**config.mk**
```make
export PLATFORM = asap7
export DESIGN_NAME = serial_paralelo_align
export DESIGN_NICKNAME = d
export VERILOG_FILES = /design/src/rtl/serpar_pkg.sv /design/src/rtl/serpar_shift_detect.sv /design/src/rtl/serial_paralelo_align.sv
export SDC_FILE = /design/constraint.sdc
export NUM_CORES = 1
export LEC_CHECK = 0
export BUFFER_PORTS_ARGS = -buffer_cell BUFx2_ASAP7_75t_R
export CAP_MARGIN = 20
export CORE_MARGIN = 1
export CORE_UTILIZATION = 46
export CORNER = WC
export DETAILED_ROUTE_END_ITERATION = 8
export PLACE_DENSITY = 0.65
export SLEW_MARGIN = 20
export SYNTH_ARGS = -nofsm -noshare
export SYNTH_HDL_FRONTEND = slang
export SYNTH_HIERARCHICAL = 1
export SYNTH_MINIMUM_KEEP_SIZE = 0
export SYNTH_SLANG_ARGS = --single-unit
```
**constraint.sdc**
```tcl
# times in ps, capacitances in fF
create_clock -name clk_32f -period 1075 [get_ports clk_32f]
set_clock_uncertainty 20 [all_clocks]
set_input_delay 161.25 -clock clk_32f [delete_from_list [all_inputs] [get_ports clk_32f]]
set_output_delay 161.25 -clock clk_32f [all_outputs]
set_load 1 [all_outputs]
```
**src/rtl/serpar_pkg.sv**
```systemverilog
// Shared definitions for the serial-to-parallel aligner: state encoding,
// idle comma default, lock thresholds and counter widths.
package serpar_pkg;

    typedef enum logic [1:0] {
        HUNT    = 2'd0,
        LOCKING = 2'd1,
        SYNCED  = 2'd2
    } state_e;

    localparam int unsigned BYTE_W = 8;
    localparam int unsigned PH_W   = 3;
    localparam int unsigned CNT_W  = 4;
    localparam int unsigned MIS_W  = 4;

    localparam logic [BYTE_W-1:0] IDLE_SYMBOL_DEF    = 8'hBC;
    localparam int unsigned       LOCK_COUNT_DEF     = 4;
    localparam int unsigned       MISALIGN_COUNT_DEF = 4;

    // Increment that sticks at lim instead of wrapping.
    function automatic logic [CNT_W-1:0] sat_inc(input logic [CNT_W-1:0] v,
                                                 input logic [CNT_W-1:0] lim);
        return (v >= lim) ? lim : v + CNT_W'(1);
    endfunction

endpackage

```
**src/rtl/serpar_shift_detect.sv**
```systemverilog
// 8-bit MSB-first shift register with an idle-comma comparator on its contents.
module serpar_shift_detect
    import serpar_pkg::*;
#(
    parameter logic [BYTE_W-1:0] IDLE_SYMBOL = IDLE_SYMBOL_DEF
) (
    input  logic              clk_i,
    input  logic              reset_i,
    input  logic              data_i,
    output logic [BYTE_W-1:0] sr_o,
    output logic              comma_hit_c_o
);

    logic [BYTE_W-1:0] sr_q;

    // Shift one serial bit in per clock, newest bit at the LSB.
    always_ff @(posedge clk_i) begin
        if (reset_i) begin
            sr_q <= '0;
        end else begin
            sr_q <= {sr_q[BYTE_W-2:0], data_i};
        end
    end

    assign sr_o          = sr_q;
    assign comma_hit_c_o = (sr_q == IDLE_SYMBOL);

endmodule

```
**src/rtl/serial_paralelo_align.sv**
```systemverilog
// Receive deserializer: hunts for the idle comma, locks after LOCK_COUNT
// aligned commas, then emits one byte per 8 clocks.
// Optional build macro SERPAR_REALIGN_EN: drop back to LOCKING after
// MISALIGN_COUNT off-phase commas while synced; without it SYNCED is sticky.
module serial_paralelo_align
    import serpar_pkg::*;
#(
    parameter logic [BYTE_W-1:0] IDLE_SYMBOL    = IDLE_SYMBOL_DEF,
    parameter int unsigned       LOCK_COUNT     = LOCK_COUNT_DEF
`ifdef SERPAR_REALIGN_EN
  , parameter int unsigned       MISALIGN_COUNT = MISALIGN_COUNT_DEF
`endif
) (
    input  logic              clk_32f,
    input  logic              reset,
    input  logic              data_in,
    output logic [BYTE_W-1:0] data_out,
    output logic              valid_out,
    output logic              byte_strobe,
    output logic              active
);

    logic [BYTE_W-1:0] sr;
    logic              comma_hit_c;

    state_e            state_q,     state_d;
    logic [PH_W-1:0]   ph_q,        ph_d;
    logic [CNT_W-1:0]  comma_cnt_q, comma_cnt_d;
    logic [BYTE_W-1:0] data_out_q,  data_out_d;
    logic              valid_q,     valid_d;
    logic              strobe_q,    strobe_d;
    logic              active_q,    active_d;
    logic              boundary_c;
    logic              update_c;
`ifdef SERPAR_REALIGN_EN
    logic [MIS_W-1:0]  mis_cnt_q,   mis_cnt_d;
`endif

    serpar_shift_detect #(
        .IDLE_SYMBOL (IDLE_SYMBOL)
    ) u_shift_detect (
        .clk_i         (clk_32f),
        .reset_i       (reset),
        .data_i        (data_in),
        .sr_o          (sr),
        .comma_hit_c_o (comma_hit_c)
    );

    // Alignment FSM, phase/comma counters and next output values.
    always_comb begin
        state_d     = state_q;
        ph_d        = ph_q + PH_W'(1);
        comma_cnt_d = comma_cnt_q;
`ifdef SERPAR_REALIGN_EN
        mis_cnt_d   = mis_cnt_q;
`endif
        boundary_c  = (ph_q == '0);

        case (state_q)
            HUNT: begin
                // Restart the phase so the next boundary lands 8 bits after the hit.
                if (comma_hit_c) begin
                    ph_d        = PH_W'(1);
                    comma_cnt_d = CNT_W'(1);
                    state_d     = LOCKING;
                end
            end
            LOCKING: begin
                if (boundary_c) begin
                    if (comma_hit_c) begin
                        comma_cnt_d = sat_inc(comma_cnt_q, CNT_W'(LOCK_COUNT));
                        if (comma_cnt_d == CNT_W'(LOCK_COUNT)) begin
                            state_d = SYNCED;
                        end
                    end else begin
                        comma_cnt_d = '0;
                        state_d     = HUNT;
                    end
                end
            end
            SYNCED: begin
`ifdef SERPAR_REALIGN_EN
                // Repeated commas at the wrong phase mean the byte grid has slipped.
                if (comma_hit_c) begin
                    if (boundary_c) begin
                        mis_cnt_d = '0;
                    end else if (mis_cnt_q + MIS_W'(1) == MIS_W'(MISALIGN_COUNT)) begin
                        mis_cnt_d   = '0;
                        ph_d        = PH_W'(1);
                        comma_cnt_d = CNT_W'(1);
                        state_d     = LOCKING;
                    end else begin
                        mis_cnt_d = mis_cnt_q + MIS_W'(1);
                    end
                end
`endif
            end
            default: begin
                state_d = HUNT;
            end
        endcase

        // The locking boundary itself already delivers the first byte.
        update_c   = boundary_c && (state_d == SYNCED);
        data_out_d = update_c ? sr : data_out_q;
        strobe_d   = update_c;
        active_d   = (state_d == SYNCED);
        if (update_c) begin
            valid_d = (sr != IDLE_SYMBOL);
        end else if (state_d == SYNCED) begin
            valid_d = valid_q;
        end else begin
            valid_d = 1'b0;
        end
    end

    // State, counters and output registers.
    always_ff @(posedge clk_32f) begin
        if (reset) begin
            state_q     <= HUNT;
            ph_q        <= '0;
            comma_cnt_q <= '0;
            data_out_q  <= '0;
            valid_q     <= 1'b0;
            strobe_q    <= 1'b0;
            active_q    <= 1'b0;
`ifdef SERPAR_REALIGN_EN
            mis_cnt_q   <= '0;
`endif
        end else begin
            state_q     <= state_d;
            ph_q        <= ph_d;
            comma_cnt_q <= comma_cnt_d;
            data_out_q  <= data_out_d;
            valid_q     <= valid_d;
            strobe_q    <= strobe_d;
            active_q    <= active_d;
`ifdef SERPAR_REALIGN_EN
            mis_cnt_q   <= mis_cnt_d;
`endif
        end
    end

    assign data_out    = data_out_q;
    assign valid_out   = valid_q;
    assign byte_strobe = strobe_q;
    assign active      = active_q;

endmodule

```
Word-level counts from Yosys, hierarchy flattened
Cells that the tools add are included.
Storage, ports and cells
  logic and storage cells: 39
  bits in registers: 28
Cells by class
  reductions and logical operators: 5
  muxes and demuxes: 14
  order comparisons: 1
  eq/ne operators: 9
  add/subtract/negate cells: 2
Operators by type and width (number)
  4-bit 2-to-1 mux: 4
  8-bit == test, second input constant: 1
  2-bit 2-to-1 mux: 4
  8-bit != test, second input constant: 1
  4-bit one-hot mux with 2 select lines: 1
  3-bit 2-to-1 mux: 2
  2-bit != test, second input constant: 3
  2-bit one-hot mux with 3 select lines: 1
  4-bit by 1-bit adder with 4-bit output, second input constant: 1
  2-bit == test, second input constant: 2
  4-bit by 3-bit == test with 1-bit output, second input constant: 1
  4-bit by 3-bit >= comparator with 1-bit output, second input constant: 1
  3-bit by 1-bit adder with 3-bit output, second input constant: 1
  3-bit logical NOT: 1
  3-bit AND reduction: 1
  2-bit by 1-bit == test with 1-bit output, second input constant: 1
  2-bit logical NOT: 1
  1-bit 2-to-1 mux: 2
  2-bit nonzero test: 1
  1-bit logical AND: 1

Logic depth before layout (Yosys ltp)
  word-level depth: 10
  gate-level depth with buffers: 7

Hierarchy
The synthesis kept the hierarchy.
By module, submodules not included
  serial_paralelo_align: instances 1, seq. area each 5.249 um2, area an instance 14.041 um2, cells each 109
  serpar_shift_detect: instances 1, seq. area each 2.333 um2, area an instance 4.141 um2, cells each 30

Least setup slack after synthesis
OpenSTA, ideal clock, no wires.
  kind: reg2reg
  start: reg u_shift_detect.sr_q[0] (netlist: u_shift_detect/sr_o[0])
  end: reg data_out_q[0] (netlist: data_out[0])
  arrival: 362.1 ps
  setup slack: 663.1 ps
  data required time: 1025.2 ps
  stages on the path, launching flop included: 8
  cells stage by stage: DFFHQNx1 AND2x4 AND5x2 INVx1 OR4x1 AO21x1 BUFx6f AOI211x1
On the way
  longest elaborated chain between the ends: 6
  elaborated cells between the ends (all ways): 7
  classes of those cells: eq/ne (2); mux (4); reduce/logical (1)
RTL lines
  start, declared: line serpar_shift_detect.sv:14  | logic [BYTE_W-1:0] sr_q;
  start signal, assigned: line serpar_shift_detect.sv:21  | sr_q <= {sr_q[BYTE_W-2:0], data_i};
  8-bit == test *: line serpar_shift_detect.sv:26  | assign comma_hit_c_o = (sr_q == IDLE_SYMBOL);
  named net comma_hit_c: line serial_paralelo_align.sv:24  | logic comma_hit_c;
  2-bit 2-to-1 mux: line serial_paralelo_align.sv:70  | if (comma_hit_c) begin
  2-bit 2-to-1 mux: line serial_paralelo_align.sv:69  | if (boundary_c) begin
  2-bit one-hot mux with 3 select lines *: line serial_paralelo_align.sv:59  | case (state_q)
  2-bit == test *: line serial_paralelo_align.sv:104  | update_c = boundary_c && (state_d == SYNCED);
  1-bit logical AND *: line serial_paralelo_align.sv:104
  end signal, assigned: line serial_paralelo_align.sv:134  | data_out_q <= data_out_d;
  end, declared: line serial_paralelo_align.sv:29  | logic [BYTE_W-1:0] data_out_q, data_out_d;
Mark *: on every way through the listed nets, which the timed path passes. The rest lies on a longest branch.
A chain may end at the register's enable or synchronous reset.

==> metrics.txt <==
GR M4 Demand/Resource=0.02133; clock-pin slew on the worst setup and hold paths=67 ps; Achievable Freq=2156 MHz; vias in the first global route=1023; total power=35.46 µW; RePlAce Congestion=0.4931; P_leak=0.2472 µW; outcome=finished clean; Overflow after GRT=0; Unique masters post-synth=31; minimum clock period=463.8 ps; Mapped Avg Cell Area=0.1308 µm²; total number of vias=1069; synthesized area=18.18 µm²; CTS tree=done; Final Cell Area=19.93 µm²; CP Data Arrival Time=283 ps; drt drc=0; hpwl dp=194.6 µm; FF-to-FF End=data_out[0]; M3 Use GR=0.09040; Final Net Count=151; DR WL/cell=1.330 µm; Die X=8.286 µm; Worst setup SP type=flop; GRT busiest layer=M2; CP required=894 ps; Worst VDD drop=0.0005750 V; largest fanout on the critical path=7; clock root buffer master=BUFx2; crit end category=output pin; unrepaired setup endpoints after global routing=false; total global-route track usage=0.05026; PwrDens=1779 mW/mm²; row cnt=22; post-place setup slack=583.1 ps; commonest non-fill, non-tap cells in the layout=INVx1, DFFHQNx1, BUFx2; H-tree depth=1; # diodes=0; Buf+Inv Stages, Crit Path=2; die area=68.66 µm²; vias per inst=5.597; cts-stage hold buffer count=0; post-CTS sizing=0; crit-path max cell delay=128 ps; final hold violation count=0; Max-Cap Viols=0; most common cell after layout, fill and taps aside=INVx1; Syn Nets=142; Setup CP Type=flop to output pin; setup TNS=0 ps; sequential element share of the synthesized area=0.4170; Sink Count=26; HP Start=data_out[4]; critical path's slowest cell=DFFHQNx1; chip height=8.286 µm; ys flop type=DFFHQNx1; io pins=14; R2R depth=6; Fill cells=208; Core Footprint=36.89 µm²; flops & latches, synth=26; Cells after Synth=139; Area growth syn-to-layout=9.625%; Slew @ Worst Pin=181.1 ps; largest net degree at the start of global routing=25; worst skew pair latency=75 ps; CP endpoint=active; FFs w/ async S/R, synth=0; starting DRC count in detailed routing=11; clock tree buffer depth=2; Buffers on Ports=13; register-to-register setup slack=634 ps; Setup crit start=state_q[1]; crit-path cells=INVx3, BUFx2; Min-Delay Path Class=flop to flop; first-pass GRT wire length=438 µm; total CTS buffers=3; synth warn=33; M2 Resource Use GR=0.1169; Final Worst Setup Slack=611.2 ps; Setup Fix Bufs, Post-CTS=0; headroom to the max-slew limit=0.4341; Slew Limit Fails=0; worst r2r src=u_shift_detect/sr_o[0]; Crit path max-delay family=flip-flops; post-route ant nets=0; Detailed Route WL=254 µm; share of layout cells above drive strength 1=0.2857; Levels on crit path=2; Post-DP Area=19.64 µm²; Initial Utilization=0.4929; First-pass DRT Iterations=2; fin crit share=0.4314; Final setup viols=0
where the power goes:
part | total, µW | internal, µW | leakage, µW | switching, µW
Combinational | 2.83 | 1.12 | 0.177 | 1.53
Clock | 9.23 | 2.61 | 0.00389 | 6.61
Sequential | 23.4 | 22.8 | 0.0667 | 0.538
Total | 35.5 | 26.5 | 0.247 | 8.68
how the worst min path moves through the flow:
| stage | to | cells past startpoint |
|---|---|---|
| global placement | data_out[1] | 1 |
| floorplan | data_out[0] | 1 |
| detailed placement | data_out[4] | 1 |
| global route | u_shift_detect/sr_o[3] | 1 |
| finish | data_out[4] | 1 |
| CTS | data_out[6] | 1 |
cell families after synthesis:
group	after synthesis	synth area share
compound gates	26	0.1917
xor+xnor	2	0.01764
buf+inv	42	0.1243
flops	26	0.4170
simple gates	43	0.2494
cells in the mapped netlist (2+ instances only):
library cell   n  area [µm²]
BUFx3          3      0.2624
OAI21x1        2      0.2333
AND5x1         2      0.2333
OR3x1          6      0.5249
OA211x2        9       1.050
AOI211x1       7       1.225
DFFHQNx1      26       7.582
AO21x1         2      0.1750
NAND2x1        3      0.2624
AND2x2         3      0.2624
XNOR2x2        2      0.3208
AND3x1         6      0.5249
OA21x2         2      0.2041
INVx1         31       1.356
BUFx2          5      0.3645
AND4x1         3      0.3062
NOR2x1        10      0.8748
OR4x1          3      0.3062
AOI21x1        2      0.2333
worst reg2reg max path, stage delays in order, from the launching register on:
cell and delay (ps):
DFFHQNx1 106, AND2x4 38, AND5x2 71, INVx1 18, OR4x1 67, AO21x1 72, AOI211x1 30
through the flow:
stage	hold slack [ps]	instances	util
finish	64.22	191	0.5403
global route	67.53	191	0.5403
CTS	65.27	191	0.5403
detailed placement	65.74	187	0.5324
global placement	65.76	187	0.5324
floorplan	62.47	139	-
layout make-up:
class                      count  area, µm²  area share
timing repair buffer          13     0.9477     0.04755
inverter                      33      1.487     0.07462
clock buffer                   3     0.2187     0.01097
tap                           44      1.283     0.06437
clock inverter                 1    0.07290    0.003658
sequential                    26      7.582      0.3804
multi-input combinational     71      8.340      0.4184
metal layers:
metal  up-vias  routed length, µm
M7           -                  0
M6           0                  0
M5           0                  5
M4           8                 19
M3          36                114
M2         555                114
M1         470                  -
sequential cells by signal, summed over array words and instances (netlist names):
name and flops:
valid_out 1, u_shift_detect/sr_o 8, state_q 2, data_out 8
ph_q 3, comma_cnt_q 3, byte_strobe 1
Note: power is estimated with default switching activity, not from simulation.
